`src/rtl/gtx_tx_startup_ctrl.sv`:
```
// TX bring-up sequencer for one GTX channel on the shared QPLL: QPLL reset, lock wait,
// GTTXRESET release, TXUSERRDY, TXRESETDONE wait, with automatic retry on timeout or lock loss.
module gtx_tx_startup_ctrl #(
    parameter int unsigned STABLE_CLOCK_PERIOD  = 8,
    parameter int unsigned RESET_PULSE_CYCLES   = 4,
    parameter int unsigned LOCK_TIMEOUT_NS      = 50000,
    parameter int unsigned RESETDONE_TIMEOUT_NS = 50000,
    parameter int unsigned USERRDY_DELAY        = 16
) (
    input  logic       STABLE_CLOCK,
    input  logic       SOFT_RESET_N,
    input  logic       QPLL_LOCK,
    input  logic       QPLL_REFCLKLOST,
    input  logic       TX_RESETDONE,
    output logic       QPLL_RESET,
    output logic       GTTXRESET,
    output logic       TXUSERRDY,
    output logic       TX_FSM_RESET_DONE,
    output logic [7:0] RETRY_COUNT
);
    function automatic int unsigned max2(input int unsigned a, input int unsigned b);
        return (a > b) ? a : b;
    endfunction

    function automatic int unsigned last_of(input int unsigned n);
        return (n > 0) ? n - 1 : 0;
    endfunction

    localparam int unsigned INIT_CYCLES = 500 / STABLE_CLOCK_PERIOD + 10;
    localparam int unsigned LOCK_CYCLES = LOCK_TIMEOUT_NS / STABLE_CLOCK_PERIOD;
    localparam int unsigned DONE_CYCLES = RESETDONE_TIMEOUT_NS / STABLE_CLOCK_PERIOD;
    localparam int unsigned MAX_CYCLES  = max2(max2(INIT_CYCLES, max2(LOCK_CYCLES, DONE_CYCLES)),
                                               max2(RESET_PULSE_CYCLES, USERRDY_DELAY));
    localparam int unsigned TIMER_W     = ($clog2(MAX_CYCLES + 1) > 20) ? $clog2(MAX_CYCLES + 1) : 20;

    localparam logic [TIMER_W-1:0] INIT_LAST    = TIMER_W'(last_of(INIT_CYCLES));
    localparam logic [TIMER_W-1:0] LOCK_LAST    = TIMER_W'(last_of(LOCK_CYCLES));
    localparam logic [TIMER_W-1:0] DONE_LAST    = TIMER_W'(last_of(DONE_CYCLES));
    localparam logic [TIMER_W-1:0] PULSE_LAST   = TIMER_W'(last_of(RESET_PULSE_CYCLES));
    localparam logic [TIMER_W-1:0] USERRDY_LAST = TIMER_W'(last_of(USERRDY_DELAY));

    typedef enum logic [2:0] {
        INIT_WAIT,
        ASSERT_QPLL_RESET,
        WAIT_LOCK,
        RELEASE_GT,
        WAIT_RESETDONE,
        ASSERT_GT_RESET,
        DONE
    } state_e;

    state_e               state_q, state_d;
    logic [TIMER_W-1:0]   timer_q, timer_d;
    logic [7:0]           retry_q, retry_d;
    logic                 retry_inc;
    logic [1:0]           lock_sync_q, lost_sync_q, done_sync_q;
    logic                 lock_s, lost_s, done_s, lock_bad;
    logic                 qpll_reset_q, qpll_reset_d;
    logic                 gttxreset_q, gttxreset_d;
    logic                 txuserrdy_q, txuserrdy_d;
    logic                 fsm_done_q, fsm_done_d;

    assign lock_s   = lock_sync_q[1];
    assign lost_s   = lost_sync_q[1];
    assign done_s   = done_sync_q[1];
    assign lock_bad = !lock_s || lost_s;

    // State register, shared timer, retry counter, input synchronizers and output flops
    always_ff @(posedge STABLE_CLOCK) begin
        if (!SOFT_RESET_N) begin
            state_q      <= INIT_WAIT;
            timer_q      <= '0;
            retry_q      <= '0;
            lock_sync_q  <= '0;
            lost_sync_q  <= '0;
            done_sync_q  <= '0;
            qpll_reset_q <= 1'b0;
            gttxreset_q  <= 1'b1;
            txuserrdy_q  <= 1'b0;
            fsm_done_q   <= 1'b0;
        end else begin
            state_q      <= state_d;
            timer_q      <= timer_d;
            retry_q      <= retry_d;
            lock_sync_q  <= {lock_sync_q[0], QPLL_LOCK};
            lost_sync_q  <= {lost_sync_q[0], QPLL_REFCLKLOST};
            done_sync_q  <= {done_sync_q[0], TX_RESETDONE};
            qpll_reset_q <= qpll_reset_d;
            gttxreset_q  <= gttxreset_d;
            txuserrdy_q  <= txuserrdy_d;
            fsm_done_q   <= fsm_done_d;
        end
    end

    // Next state; lock loss outranks resetdone and timeout in the same cycle
    always_comb begin
        state_d   = state_q;
        retry_inc = 1'b0;
        case (state_q)
            INIT_WAIT: begin
                if (timer_q == INIT_LAST) state_d = ASSERT_QPLL_RESET;
            end
            ASSERT_QPLL_RESET: begin
                if (timer_q == PULSE_LAST) state_d = WAIT_LOCK;
            end
            WAIT_LOCK: begin
                if (lock_s && !lost_s) begin
                    state_d = RELEASE_GT;
                end else if (timer_q == LOCK_LAST) begin
                    state_d   = ASSERT_QPLL_RESET;
                    retry_inc = 1'b1;
                end
            end
            RELEASE_GT: begin
                if (lock_bad) begin
                    state_d   = ASSERT_QPLL_RESET;
                    retry_inc = 1'b1;
                end else if (timer_q == USERRDY_LAST) begin
                    state_d = WAIT_RESETDONE;
                end
            end
            WAIT_RESETDONE: begin
                if (lock_bad) begin
                    state_d   = ASSERT_QPLL_RESET;
                    retry_inc = 1'b1;
                end else if (done_s) begin
                    state_d = DONE;
                end else if (timer_q == DONE_LAST) begin
                    state_d   = ASSERT_GT_RESET;
                    retry_inc = 1'b1;
                end
            end
            ASSERT_GT_RESET: begin
                if (timer_q == PULSE_LAST) state_d = WAIT_LOCK;
            end
            DONE: begin
                if (lock_bad) begin
                    state_d   = ASSERT_QPLL_RESET;
                    retry_inc = 1'b1;
                end
            end
            default: state_d = INIT_WAIT;
        endcase

        if (state_d != state_q)   timer_d = '0;
        else if (timer_q == '1)   timer_d = timer_q;
        else                      timer_d = timer_q + TIMER_W'(1);

        retry_d = (retry_inc && retry_q != 8'hFF) ? retry_q + 8'd1 : retry_q;
    end

    // Outputs decoded from the upcoming state so the flops line up with the state register
    always_comb begin
        qpll_reset_d = 1'b0;
        gttxreset_d  = 1'b1;
        txuserrdy_d  = 1'b0;
        fsm_done_d   = 1'b0;
        case (state_d)
            ASSERT_QPLL_RESET: qpll_reset_d = 1'b1;
            RELEASE_GT:        gttxreset_d  = 1'b0;
            WAIT_RESETDONE: begin
                gttxreset_d = 1'b0;
                txuserrdy_d = 1'b1;
            end
            DONE: begin
                gttxreset_d = 1'b0;
                txuserrdy_d = 1'b1;
                fsm_done_d  = 1'b1;
            end
            default: ;
        endcase
    end

    assign QPLL_RESET        = qpll_reset_q;
    assign GTTXRESET         = gttxreset_q;
    assign TXUSERRDY         = txuserrdy_q;
    assign TX_FSM_RESET_DONE = fsm_done_q;
    assign RETRY_COUNT       = retry_q;

endmodule

```
`config.mk`:
```
export PLATFORM = asap7
export DESIGN_NAME = gtx_tx_startup_ctrl
export DESIGN_NICKNAME = d
export VERILOG_FILES = /design/src/rtl/gtx_tx_startup_ctrl.sv
export SDC_FILE = /design/constraint.sdc
export NUM_CORES = 1
export LEC_CHECK = 0
export ABC_CLOCK_PERIOD_IN_PS = 870
export BUFFER_PORTS_ARGS = -buffer_cell BUFx2_ASAP7_75t_R
export CAP_MARGIN = 10
export CORE_ASPECT_RATIO = 1.75
export CORE_MARGIN = 1
export CORE_UTILIZATION = 55
export CORNER = TC
export CTS_CLUSTER_SIZE = 40
export DETAILED_ROUTE_END_ITERATION = 6
export PLACE_DENSITY = 0.73
export SLEW_MARGIN = 5
export SYNTH_ARGS = -nofsm -noshare
export SYNTH_HDL_FRONTEND = slang
export SYNTH_SLANG_ARGS = --single-unit
```
`constraint.sdc`:
```
# times in ps, capacitances in fF
create_clock -name STABLE_CLOCK -period 870 [get_ports STABLE_CLOCK]
set_clock_uncertainty 15 [all_clocks]
set_input_delay 87 -clock STABLE_CLOCK [delete_from_list [all_inputs] [get_ports STABLE_CLOCK]]
set_output_delay 87 -clock STABLE_CLOCK [all_outputs]
set_load 1 [all_outputs]
```
==> metrics.txt, run 1 <==
# TYPE chip_impl_metric gauge
chip_impl_metric{name="start_util",unit="%"} 57.1
chip_impl_metric{name="achievable-frequency",unit="MHz"} 2570
chip_impl_metric{name="yosysWarnings",unit=""} 1
chip_impl_metric{name="post-cts-setup-buffer-count",unit=""} 0
chip_impl_metric{name="yosysSeqAreaShare",unit="%"} 40.2
chip_impl_metric{name="hold_buffers",unit=""} 0
chip_impl_metric{name="cts_inserted_buffers",unit=""} 5
chip_impl_metric{name="setup_total_negative_slack",unit="ps"} 0
chip_impl_info{name="hold_start",value="QPLL_REFCLKLOST"} 1
chip_impl_metric{name="groute.usage.overall",unit="%"} 7.10
chip_impl_metric{name="period_minus_slack",unit="ps"} 390
chip_impl_metric{name="cts_htree_levels",unit=""} 2
chip_impl_metric{name="first_pass_iters",unit=""} 5
chip_impl_metric{name="finalNetCount",unit=""} 245
chip_impl_metric{name="drv_slew",unit=""} 0
chip_impl_metric{name="syn_area_per_cell",unit="sq um"} 0.133
chip_impl_metric{name="synth_cell_type_count",unit=""} 33
chip_impl_metric{name="worstPathRequired",unit="ps"} 907
chip_impl_metric{name="insertedDiodeCount",unit=""} 0
chip_impl_metric{name="die-area",unit="sq um"} 88.6
chip_impl_metric{name="final_number_of_hold_violating_endpoints",unit=""} 0
chip_impl_metric{name="max-vdd-ir-drop",unit="uV"} 1870
chip_impl_metric{name="boundaryPins",unit=""} 17
chip_impl_info{name="status",value="finished clean"} 1
chip_impl_info{name="worst_r2r_startpoint",value="timer_q[4]"} 1
chip_impl_metric{name="final_cell_area",unit="sq um"} 32.9
chip_impl_metric{name="grt_max_degree",unit=""} 21
chip_impl_info{name="path_class",value="reg2reg"} 1
chip_impl_metric{name="relSlewSlack",unit="%"} 75.3
chip_impl_metric{name="max_cap_violations",unit=""} 0
chip_impl_metric{name="grt_overflow",unit=""} 0
chip_impl_info{name="layout.cells.most_common",value="DFFHQNx1"} 1
chip_impl_metric{name="grt_first_pass_wirelength",unit="microns"} 816
chip_impl_metric{name="crit_fanout",unit=""} 20
chip_impl_metric{name="globalplace.congestion",unit=""} 0.547
chip_impl_metric{name="viasPerCell",unit=""} 6.15
chip_impl_info{name="timing.hold.worst.class",value="in2reg"} 1
chip_impl_metric{name="setup_viol",unit=""} 0
chip_impl_info{name="crit_family",value="simple AND/OR/NAND/NOR gates"} 1
chip_impl_metric{name="area_growth",unit="%"} 10.8
chip_impl_metric{name="drc",unit=""} 0
chip_impl_metric{name="clkTransAtPathRegs",unit="ps"} 36
chip_impl_metric{name="number_of_standard_cells_after_synthesis",unit=""} 223
chip_impl_metric{name="cellLeakagePower",unit="nW"} 31.1
chip_impl_metric{name="clock-sinks",unit=""} 41
chip_impl_metric{name="io_buffers",unit=""} 16
chip_impl_metric{name="p_per_area",unit="nW/um^2"} 2630
chip_impl_metric{name="rows",unit=""} 35
chip_impl_info{name="crit_start",value="timer_q[4]"} 1
chip_impl_metric{name="cp_data_arrival_time",unit="ps"} 426
chip_impl_metric{name="mappedNetlistNets",unit=""} 228
chip_impl_info{name="cts_tree",value="done"} 1
chip_impl_metric{name="worst_skew_pair.late_latency",unit="ps"} 54
chip_impl_info{name="layout_common_cells",value="DFFHQNx1 (41), INVx1 (26), BUFx2 (22)"} 1
chip_impl_info{name="synth_top_area_cell",value="DFFHQNx1"} 1
chip_impl_metric{name="period_share",unit="%"} 44.8
chip_impl_metric{name="cts_repair_resize_count",unit=""} 0
chip_impl_info{name="synth.area.top_cells",value="DFFHQNx1 (40%), AND2x2 (5.6%), AND3x1 (5.3%)"} 1
chip_impl_info{name="slowest_stage",value="DFFHQNx1"} 1
chip_impl_metric{name="core",unit="sq um"} 52.1
chip_impl_metric{name="m3RoutedLength",unit="microns"} 287
chip_impl_metric{name="wirelength",unit="microns"} 483
chip_impl_metric{name="timing.critical_path.buf_inv",unit=""} 0
chip_impl_metric{name="ys_seq_elements",unit=""} 41
chip_impl_metric{name="drt-wirelength-per-cell",unit="microns"} 1.55
chip_impl_metric{name="m4_wl_post_dr",unit="microns"} 25
chip_impl_metric{name="die_height",unit="microns"} 11.7
chip_impl_metric{name="syn_area",unit="sq um"} 29.7
chip_impl_info{name="timing.critical_path.cells",value="AND4x2, AND5x2, AND4x2, NOR2x2, OA21x2, OA211x2, OA211x2"} 1
chip_impl_metric{name="post_route_cells_drive_above_1_share",unit="%"} 34.9
chip_impl_metric{name="cts_buffer_depth",unit=""} 2
chip_impl_metric{name="drt_iter0_markers",unit=""} 30
chip_impl_metric{name="die_width",unit="microns"} 7.56
chip_impl_info{name="critical_path.startpoint_type",value="flip-flop"} 1
chip_impl_metric{name="finalHoldWorstSlack",unit="ps"} 29.9
chip_impl_info{name="ctsRootBufferMaster",value="BUFx2"} 1
chip_impl_metric{name="number_of_routed_nets_with_antenna_violations",unit=""} 0
chip_impl_metric{name="place.detailed.hpwl",unit="microns"} 386
chip_impl_metric{name="max_stage_delay",unit="ps"} 78
chip_impl_metric{name="tightest_slew",unit="ps"} 79.1
chip_impl_info{name="end_kind",value="flip-flop"} 1
chip_impl_metric{name="first_global_vias",unit=""} 1889
chip_impl_metric{name="m2_wirelength",unit="microns"} 158
chip_impl_info{name="rsz0062_at_grt",value="false"} 1
chip_impl_metric{name="p_total",unit="mW"} 0.0866
chip_impl_metric{name="vias",unit=""} 1914
chip_impl_metric{name="post-synth-top-area-fraction",unit="%"} 40.2
chip_impl_metric{name="post_place_cell_area",unit="sq um"} 32.3
chip_impl_metric{name="final_util",unit="%"} 63.2
## synth_stat cells
library cell,number
AND2x2,19
AND3x1,18
AND4x1,6
AND4x2,8
AND5x1,1
AND5x2,1
AO21x1,6
AO221x1,1
AO31x2,1
AOI211x1,2
AOI21x1,5
BUFx2,3
BUFx3,1
BUFx6f,1
BUFx8,1
DFFHQNx1,41
INVx1,26
NAND2x1,13
NAND3x1,2
NOR2x1,9
NOR2x2,1
NOR3x1,1
OA211x2,11
OA21x2,2
OA22x2,1
OAI21x1,6
OR2x2,4
OR3x1,13
OR4x1,6
OR5x1,1
OR5x2,2
XNOR2x2,7
XOR2x2,3
## cells by family (layout without fill, tap and decap cells)
logic type,after synthesis,count (layout),synth area share (%)
flip-flops,41,41,40.2
buffers and inverters,32,50,5.94
AND/OR/NAND/NOR,105,105,34.4
AO/OA/AOI/OAI,35,35,14.0
XOR/XNOR,10,10,5.40
## worst paths after layout
path / slack [ps] / to / cells past startpoint
setup reg to reg: 480 / timer_q[15] / 7
hold reg to reg: 34 / done_sync_q[1] / 1
setup / recovery: 480 / timer_q[15] / 7
hold / removal: 30 / lost_sync_q[0] / 2
## metal layers
metal	global-route usage, %	share of wire, %
M4	2.40	5.2
M7	0	0
M3	17.4	59
M6	0	0
M2	12.0	33
M5	2.04	2.3
## layout make-up
cell class              instances  area [sq um]
well taps                      70          2.04
repair buffers                 16          1.17
clock buffers                   7         0.554
fillers                       266          19.1
clock inverters                 1        0.0729
multi-input cells             150          16.0
flip-flops and latches         41          12.0
inverters                      26          1.14
## registers in the layout, summed over array words and instances, names as in the netlist
register	cells
state_q	3
RETRY_COUNT	8
lock_sync_q	2
QPLL_RESET	1
lost_sync_q	2
timer_q	20
TXUSERRDY	1
TX_FSM_RESET_DONE	1
done_sync_q	2
GTTXRESET	1
## report_power, final
group	internal, mW	total, mW	switching [mW]
Sequential	0.0559	0.0567	0.000813
Clock	0.00953	0.0271	0.0176
Combinational	0.00121	0.00279	0.00156
Total	0.0666	0.0866	0.0200
## stage by stage
stage	instances	setup WS, ps
after floorplan	223	514
after global placement	303	490
after detailed placement	303	488
after CTS	311	482
after global routing	311	471
final	311	480
(Power assumes the default switching activity.)
==> run 2, diff against run 1 <==
--- a/config.mk
+++ b/config.mk
@@ -5,16 +5,16 @@
 export SDC_FILE = /design/constraint.sdc
 export NUM_CORES = 1
 export LEC_CHECK = 0
-export ABC_CLOCK_PERIOD_IN_PS = 870
+export ABC_CLOCK_PERIOD_IN_PS = 320
 export BUFFER_PORTS_ARGS = -buffer_cell BUFx2_ASAP7_75t_R
 export CAP_MARGIN = 10
 export CORE_ASPECT_RATIO = 1.75
 export CORE_MARGIN = 1
-export CORE_UTILIZATION = 55
+export CORE_UTILIZATION = 54
 export CORNER = TC
 export CTS_CLUSTER_SIZE = 40
 export DETAILED_ROUTE_END_ITERATION = 6
-export PLACE_DENSITY = 0.73
+export PLACE_DENSITY = 0.74
 export SLEW_MARGIN = 5
 export SYNTH_ARGS = -nofsm -noshare
 export SYNTH_HDL_FRONTEND = slang
==> constraint.sdc (replaced) <==
# times in ps, capacitances in fF
create_clock -name STABLE_CLOCK -period 320 [get_ports STABLE_CLOCK]
set_clock_uncertainty 15 [all_clocks]
set_input_delay 32 -clock STABLE_CLOCK [delete_from_list [all_inputs] [get_ports STABLE_CLOCK]]
set_output_delay 32 -clock STABLE_CLOCK [all_outputs]
set_load 1 [all_outputs]
==> run 2 against run 1 <==
Effect of this change: routed wire length is 18% higher; first-iteration DRC count up 27%; fmax is 11% higher; the flow now finishes with violations (setup timing); hold slack worse by 19 ps; critical path depth grew 1; clock power grew to 2.6 times the previous value; count of clock-buffer cells in the layout unchanged; sequential power rose to 2.7 times the previous value; global-route usage is 1.2 points higher.
==> metrics.txt, run 2 (synthesis results as in run 1) <==
# TYPE chip_impl_metric gauge
chip_impl_info{name="status",value="finished with violations"} 1
chip_impl_info{name="violations_in_the_final_reports",value="setup timing"} 1
chip_impl_metric{name="drt-wirelength-per-cell",unit="microns"} 1.51
chip_impl_metric{name="p_total",unit="mW"} 0.235
chip_impl_metric{name="io_buffers",unit=""} 16
chip_impl_metric{name="boundaryPins",unit=""} 17
chip_impl_info{name="end_kind",value="flip-flop"} 1
chip_impl_info{name="worst_r2r_endpoint",value="timer_q[12]"} 1
chip_impl_metric{name="insertedDiodeCount",unit=""} 0
chip_impl_metric{name="final.fill_count",unit=""} 272
chip_impl_metric{name="area_growth",unit="%"} 31.3
chip_impl_metric{name="final-seq-area",unit="sq um"} 12.0
chip_impl_metric{name="cts_buffer_depth",unit=""} 2
chip_impl_metric{name="post_route_cells_drive_above_1_share",unit="%"} 49.8
chip_impl_metric{name="m3RoutedLength",unit="microns"} 342
chip_impl_metric{name="drv_slew",unit=""} 0
chip_impl_metric{name="post-route-worst-setup-slack",unit="ps"} -32.2
chip_impl_info{name="ctsRootBufferMaster",value="BUFx2"} 1
chip_impl_metric{name="max_cap_violations",unit=""} 0
chip_impl_metric{name="register_to_register_setup_slack",unit="ps"} -32
chip_impl_metric{name="start_util",unit="%"} 55.0
chip_impl_metric{name="multi_input_area",unit="sq um"} 16.5
chip_impl_metric{name="die_height",unit="microns"} 11.8
chip_impl_metric{name="relSlewSlack",unit="%"} 80.9
chip_impl_info{name="layout_common_cells",value="BUFx3 (51), DFFHQNx1 (41), BUFx2 (29)"} 1
chip_impl_metric{name="m4_wl_post_dr",unit="microns"} 35
chip_impl_info{name="layout.cells.most_common",value="BUFx3"} 1
chip_impl_info{name="rsz0062_at_grt",value="true"} 1
chip_impl_info{name="worst_setup_path_endpoint",value="timer_q[12]"} 1
chip_impl_metric{name="crit_fanout",unit=""} 5
chip_impl_metric{name="viasPerCell",unit=""} 5.99
chip_impl_metric{name="cts_inserted_buffers",unit=""} 5
chip_impl_info{name="crit_family",value="simple AND/OR/NAND/NOR gates"} 1
chip_impl_metric{name="rows",unit=""} 36
chip_impl_info{name="timing.critical_path.cells",value="AND4x2, BUFx3, AND4x2, AOI21x1, AOI211x1, AND3x2, OA211x2, AND3x1"} 1
chip_impl_metric{name="flip_flop_count_of_the_largest_register_all_copies_and_words_added",unit=""} 20
chip_impl_metric{name="cp_data_arrival_time",unit="ps"} 379
chip_impl_metric{name="die_width",unit="microns"} 7.61
chip_impl_metric{name="period_share",unit="%"} 110
chip_impl_info{name="crit_start",value="timer_q[17]"} 1
chip_impl_info{name="worst_r2r_startpoint",value="timer_q[17]"} 1
chip_impl_metric{name="tightest_slew",unit="ps"} 61.1
chip_impl_metric{name="core",unit="sq um"} 54.1
chip_impl_metric{name="final_util",unit="%"} 72.2
chip_impl_metric{name="m2_wirelength",unit="microns"} 172
chip_impl_metric{name="p_per_area",unit="nW/um^2"} 6030
chip_impl_metric{name="pre_cts_setup_slack",unit="ps"} -47.0
chip_impl_metric{name="die-area",unit="sq um"} 89.9
chip_impl_metric{name="wirelength",unit="microns"} 571
chip_impl_metric{name="finalNetCount",unit=""} 310
chip_impl_info{name="largest_register",value="timer_q"} 1
chip_impl_metric{name="post_place_cell_area",unit="sq um"} 37.4
chip_impl_metric{name="clock-sinks",unit=""} 41
chip_impl_metric{name="final_number_of_hold_violating_endpoints",unit=""} 0
chip_impl_info{name="critical_path.startpoint_type",value="flip-flop"} 1
chip_impl_metric{name="first_global_vias",unit=""} 2261
chip_impl_metric{name="globalplace.congestion",unit=""} 0.518
chip_impl_metric{name="achievable-frequency",unit="MHz"} 2840
chip_impl_metric{name="timing.critical_path.buf_inv",unit=""} 1
chip_impl_info{name="cell_type_with_the_highest_occurrence_count_on_the_critical_path",value="AND4x2"} 1
chip_impl_metric{name="worstPathRequired",unit="ps"} 347
chip_impl_metric{name="cts_htree_levels",unit=""} 2
chip_impl_metric{name="number_of_routed_nets_with_antenna_violations",unit=""} 0
chip_impl_metric{name="worst_skew_pair.late_latency",unit="ps"} 54
chip_impl_metric{name="vias",unit=""} 2258
chip_impl_metric{name="worst_r2r_path_depth",unit=""} 8
chip_impl_info{name="cts_tree",value="done"} 1
chip_impl_metric{name="grt_first_pass_wirelength",unit="microns"} 943
chip_impl_metric{name="max_stage_delay",unit="ps"} 73
chip_impl_metric{name="grt_overflow",unit=""} 0
chip_impl_info{name="slowest_stage",value="DFFHQNx1"} 1
chip_impl_metric{name="max-vdd-ir-drop",unit="uV"} 4410
chip_impl_metric{name="cellLeakagePower",unit="nW"} 44.2
chip_impl_metric{name="cp.depth",unit=""} 8
chip_impl_metric{name="clkTransAtPathRegs",unit="ps"} 35
chip_impl_metric{name="groute.usage.overall",unit="%"} 8.26
chip_impl_metric{name="drt_iter0_markers",unit=""} 38
chip_impl_info{name="timing.hold.worst.class",value="in2reg"} 1
chip_impl_metric{name="finalHoldWorstSlack",unit="ps"} 10.9
chip_impl_metric{name="drc",unit=""} 0
chip_impl_metric{name="first_pass_iters",unit=""} 2
chip_impl_info{name="path_class",value="reg2reg"} 1
chip_impl_metric{name="setup_viol",unit=""} 30
chip_impl_metric{name="period_minus_slack",unit="ps"} 352
chip_impl_metric{name="place.detailed.hpwl",unit="microns"} 420
chip_impl_metric{name="final_cell_area",unit="sq um"} 39.0
chip_impl_metric{name="grt_max_degree",unit=""} 17
## run 2: where the power goes
part           switching (mW)  leakage (nW)  total [mW]  internal (mW)
logic                 0.00518          34.7      0.0105        0.00533
clock network          0.0460         0.546      0.0707         0.0247
registers             0.00212          9.02       0.154          0.152
## run 2: worst min-delay path, cell delays in order
cell    delay [ps]
BUFx2           15
BUFx2           17
BUFx2           17
AND2x2          17
## run 2: per-stage QoR
stage,instances,setup TNS (ps)
floorplan,223,-497
global placement,358,-885
detailed placement,358,-929
CTS,376,-661
global route,377,-907
finish,377,-751
## run 2: routing by layer
metal  up-vias  global-route usage, %  part of all wire [%]
M7           -                      0                     0
M3          87                   20.7                    60
M5           0                   3.04                   3.5
M1         949                      -                     -
M4          21                   2.74                   6.1
M6           0                      0                     0
M2        1201                   13.1                    30
## run 2: what timing repair did
action,4_1_cts,5_1_grt
cloned,3,0
resized for setup,1,1
endpoints found under the setup margin,28,31
hold buffers,7,0
pin swaps,21,6
hold endpoints to repair,5,0
setup buffers,1,1
## run 2: area by class of cell
| cell class | count | area share [%] |
|---|---|---|
| Multi-Input combinational cell | 153 | 42.4 |
| Clock buffer | 7 | 1.42 |
| Timing Repair Buffer | 78 | 17.2 |
| Inverter | 26 | 2.91 |
| Sequential cell | 41 | 30.6 |
| Tap cell | 72 | 5.38 |
## run 2: worst min path at each step
stage                                from              to  slack [ps]  cells past startpoint
after global placement     lost_sync_q[0]  lost_sync_q[1]          35                      1
after floorplan              SOFT_RESET_N  RETRY_COUNT[2]          19                      1
after global routing         TX_RESETDONE  done_sync_q[0]           6                      4
final                     QPLL_REFCLKLOST  lost_sync_q[0]          11                      4
after CTS                 QPLL_REFCLKLOST  lost_sync_q[0]           9                      4
after detailed placement   lock_sync_q[0]  lock_sync_q[1]          35                      1
==> run 3, diff against run 2 <==
==> constraint.sdc (replaced) <==
# times in ps, capacitances in fF
create_clock -name STABLE_CLOCK -period 320 [get_ports STABLE_CLOCK]
set_clock_uncertainty 15 [all_clocks]
set_input_delay 0 -clock STABLE_CLOCK [delete_from_list [all_inputs] [get_ports STABLE_CLOCK]]
set_output_delay 0 -clock STABLE_CLOCK [all_outputs]
set_load 1 [all_outputs]
==> run 3 against run 2 <==
Effect of this change: the flow still finishes with violations (setup timing); final area rose by 1.5%; first-iteration DRC count did not move; fmax rose by 0.22%; routed wire length rose by 4.4%; die area did not move; critical path depth rose by 1; setup slack improved by 0.78 ps; critical path type unchanged; largest cell class unchanged.
==> metrics.txt, run 3 (synthesis results as in run 1) <==
# TYPE chip_impl_metric gauge
chip_impl_metric{name="p_per_area",unit="nW/um^2"} 6000
chip_impl_metric{name="groute.usage.overall",unit="%"} 8.49
chip_impl_metric{name="start_util",unit="%"} 55.0
chip_impl_metric{name="clock-sinks",unit=""} 41
chip_impl_metric{name="drc",unit=""} 0
chip_impl_metric{name="worstPathRequired",unit="ps"} 358
chip_impl_metric{name="cp_data_arrival_time",unit="ps"} 390
chip_impl_metric{name="register_to_register_setup_slack",unit="ps"} -31
chip_impl_metric{name="max_stage_delay",unit="ps"} 73
chip_impl_info{name="status",value="finished with violations"} 1
chip_impl_info{name="worst_r2r_endpoint",value="RETRY_COUNT[6]"} 1
chip_impl_metric{name="first_pass_iters",unit=""} 2
chip_impl_metric{name="cellLeakagePower",unit="nW"} 44.8
chip_impl_metric{name="tightest_slew",unit="ps"} 61.2
chip_impl_metric{name="globalplace.congestion",unit=""} 0.518
chip_impl_metric{name="drv_slew",unit=""} 0
chip_impl_metric{name="post_route_cells_drive_above_1_share",unit="%"} 51.1
chip_impl_metric{name="max-vdd-ir-drop",unit="uV"} 4410
chip_impl_info{name="timing.hold.worst.class",value="in2reg"} 1
chip_impl_metric{name="cts_buffer_depth",unit=""} 2
chip_impl_metric{name="viasPerCell",unit=""} 6.06
chip_impl_metric{name="grt_overflow",unit=""} 0
chip_impl_metric{name="number_of_routed_nets_with_antenna_violations",unit=""} 0
chip_impl_metric{name="clkTransAtPathRegs",unit="ps"} 35
chip_impl_metric{name="timing.critical_path.buf_inv",unit=""} 2
chip_impl_metric{name="flip_flop_count_of_the_largest_register_all_copies_and_words_added",unit=""} 20
chip_impl_metric{name="period_minus_slack",unit="ps"} 351
chip_impl_metric{name="final_util",unit="%"} 73.2
chip_impl_info{name="cell_type_with_the_highest_occurrence_count_on_the_critical_path",value="BUFx3"} 1
chip_impl_info{name="end_kind",value="flip-flop"} 1
chip_impl_metric{name="core",unit="sq um"} 54.1
chip_impl_metric{name="vias",unit=""} 2332
chip_impl_metric{name="setup_viol",unit=""} 29
chip_impl_info{name="rsz0062_at_grt",value="true"} 1
chip_impl_info{name="worst_r2r_startpoint",value="timer_q[17]"} 1
chip_impl_metric{name="pwr-share-clk",unit="%"} 29.8
chip_impl_metric{name="worst_skew_pair.late_latency",unit="ps"} 54
chip_impl_metric{name="p_total",unit="mW"} 0.237
chip_impl_metric{name="place.detailed.hpwl",unit="microns"} 420
chip_impl_info{name="layout_common_cells",value="BUFx3 (51), DFFHQNx1 (41), BUFx2 (37)"} 1
chip_impl_info{name="slowest_stage",value="DFFHQNx1"} 1
chip_impl_metric{name="cts_inserted_buffers",unit=""} 5
chip_impl_metric{name="cp.depth",unit=""} 9
chip_impl_metric{name="drt_iter0_markers",unit=""} 38
chip_impl_metric{name="power_frac_comb",unit="%"} 5.3
chip_impl_metric{name="period_share",unit="%"} 110
chip_impl_info{name="worst_setup_path_endpoint",value="RETRY_COUNT[6]"} 1
chip_impl_metric{name="p_seq_share",unit="%"} 64.9
chip_impl_metric{name="first_global_vias",unit=""} 2290
chip_impl_metric{name="internal_power",unit="mW"} 0.183
chip_impl_metric{name="post-route-worst-setup-slack",unit="ps"} -31.4
chip_impl_metric{name="crit_fanout",unit=""} 6
chip_impl_metric{name="insertedDiodeCount",unit=""} 0
chip_impl_metric{name="finalNetCount",unit=""} 318
chip_impl_metric{name="die-area",unit="sq um"} 89.9
chip_impl_info{name="timing.critical_path.cells",value="AND4x2, BUFx3, AND3x1, BUFx3, AO31x2, AO221x2, AND4x1, XNOR2x2, AND2x2"} 1
chip_impl_metric{name="area_growth",unit="%"} 33.3
chip_impl_metric{name="drt-wirelength-per-cell",unit="microns"} 1.55
chip_impl_metric{name="die_height",unit="microns"} 11.8
chip_impl_info{name="layout.cells.most_common",value="BUFx3"} 1
chip_impl_metric{name="io_buffers",unit=""} 16
chip_impl_info{name="cts_tree",value="done"} 1
chip_impl_metric{name="boundaryPins",unit=""} 17
chip_impl_info{name="crit_family",value="simple AND/OR/NAND/NOR gates"} 1
chip_impl_info{name="violations_in_the_final_reports",value="setup timing"} 1
chip_impl_metric{name="max_cap_violations",unit=""} 0
chip_impl_metric{name="final_number_of_hold_violating_endpoints",unit=""} 0
chip_impl_metric{name="grt_max_degree",unit=""} 12
chip_impl_info{name="path_class",value="reg2reg"} 1
chip_impl_info{name="largest_register",value="timer_q"} 1
chip_impl_info{name="ctsRootBufferMaster",value="BUFx2"} 1
chip_impl_metric{name="achievable-frequency",unit="MHz"} 2850
chip_impl_metric{name="wirelength",unit="microns"} 596
chip_impl_info{name="critical_path.startpoint_type",value="flip-flop"} 1
chip_impl_metric{name="rows",unit=""} 36
chip_impl_metric{name="cts_htree_levels",unit=""} 2
chip_impl_info{name="crit_start",value="timer_q[17]"} 1
chip_impl_metric{name="power.share.switching",unit="%"} 22.8
chip_impl_metric{name="die_width",unit="microns"} 7.61
chip_impl_metric{name="relSlewSlack",unit="%"} 80.9
chip_impl_metric{name="grt_first_pass_wirelength",unit="microns"} 965
chip_impl_metric{name="worst_r2r_path_depth",unit=""} 9
chip_impl_metric{name="net-switching-power",unit="mW"} 0.0541
## run 3: cell count changes in the layout (fill, tap and decap cells not counted)
cell	before	now
BUFx2	29	37
## run 3: routing by layer
metal  GRT usage (%)  vias to the layer above  wire length, microns
M3              21.4                       86                   359
M5              3.04                        0                    20
M7                 0                        -                     0
M6                 0                        0                     0
M2              13.5                     1260                   185
M4              2.61                       21                    31
M1                 -                      965                     -
## run 3: per-stage QoR
stage,instances,setup slack [ps],hold slack [ps],area (sq um),TNS (ps)
4_1_cts,384,-32.6,9.38,39.5,-659
5_1_grt,385,-36.7,8.60,39.6,-905
3_5_place_dp,358,-47.0,7.86,37.4,-929
2_1_floorplan,223,-31.5,-13.1,29.8,-497
3_3_place_gp,358,-46.0,7.63,37.4,-885
6_report,385,-31.4,11.7,39.6,-710
## run 3: repair_timing
action                                  CTS  global route
hold endpoints to repair                 19             0
gates cloned                              3             0
hold buffers                             15             0
endpoints found under the setup margin   28            31
gates resized for setup                   1             1
pin swaps                                21             7
setup buffers                             1             1
## run 3: cell type report
| cell class | count | area, sq um |
|---|---|---|
| Tap cell | 72 | 2.10 |
| Clock buffer | 7 | 0.554 |
| Multi-Input combinational cell | 153 | 16.5 |
| Inverter | 26 | 1.14 |
| Fill cell | 263 | 14.5 |
| Sequential cell | 41 | 12.0 |
| Timing Repair Buffer | 86 | 7.30 |
## run 3: how the worst min path moves through the flow
stage	start	endpoint	slack, ps	depth (start not counted)
after detailed placement	QPLL_LOCK	lock_sync_q[0]	8	2
after CTS	SOFT_RESET_N	RETRY_COUNT[0]	9	4
after global placement	QPLL_REFCLKLOST	lost_sync_q[0]	8	2
after global routing	TX_RESETDONE	done_sync_q[0]	9	6
final	SOFT_RESET_N	RETRY_COUNT[0]	12	4
after floorplan	SOFT_RESET_N	RETRY_COUNT[2]	-13	1
## run 3: power by group through the flow
| stage | registers, mW | clock network (mW) | logic (mW) |
|---|---|---|---|
| 2_1_floorplan | 0.161 | 0 | 0.00671 |
| 3_3_place_gp | 0.161 | 0 | 0.00813 |
| 3_5_place_dp | 0.161 | 0 | 0.00824 |
| 4_1_cts | 0.154 | 0.0715 | 0.0122 |
| 5_1_grt | 0.154 | 0.0754 | 0.0129 |
| 6_report | 0.154 | 0.0708 | 0.0125 |
## run 3: worst register-to-register path, stage delays in order (launching register included)
cell	delay, ps
DFFHQNx1	73
AND4x2	44
BUFx3	21
AND3x1	28
BUFx3	20
AO31x2	20
AO221x2	37
AND4x1	39
XNOR2x2	37
AND2x2	19
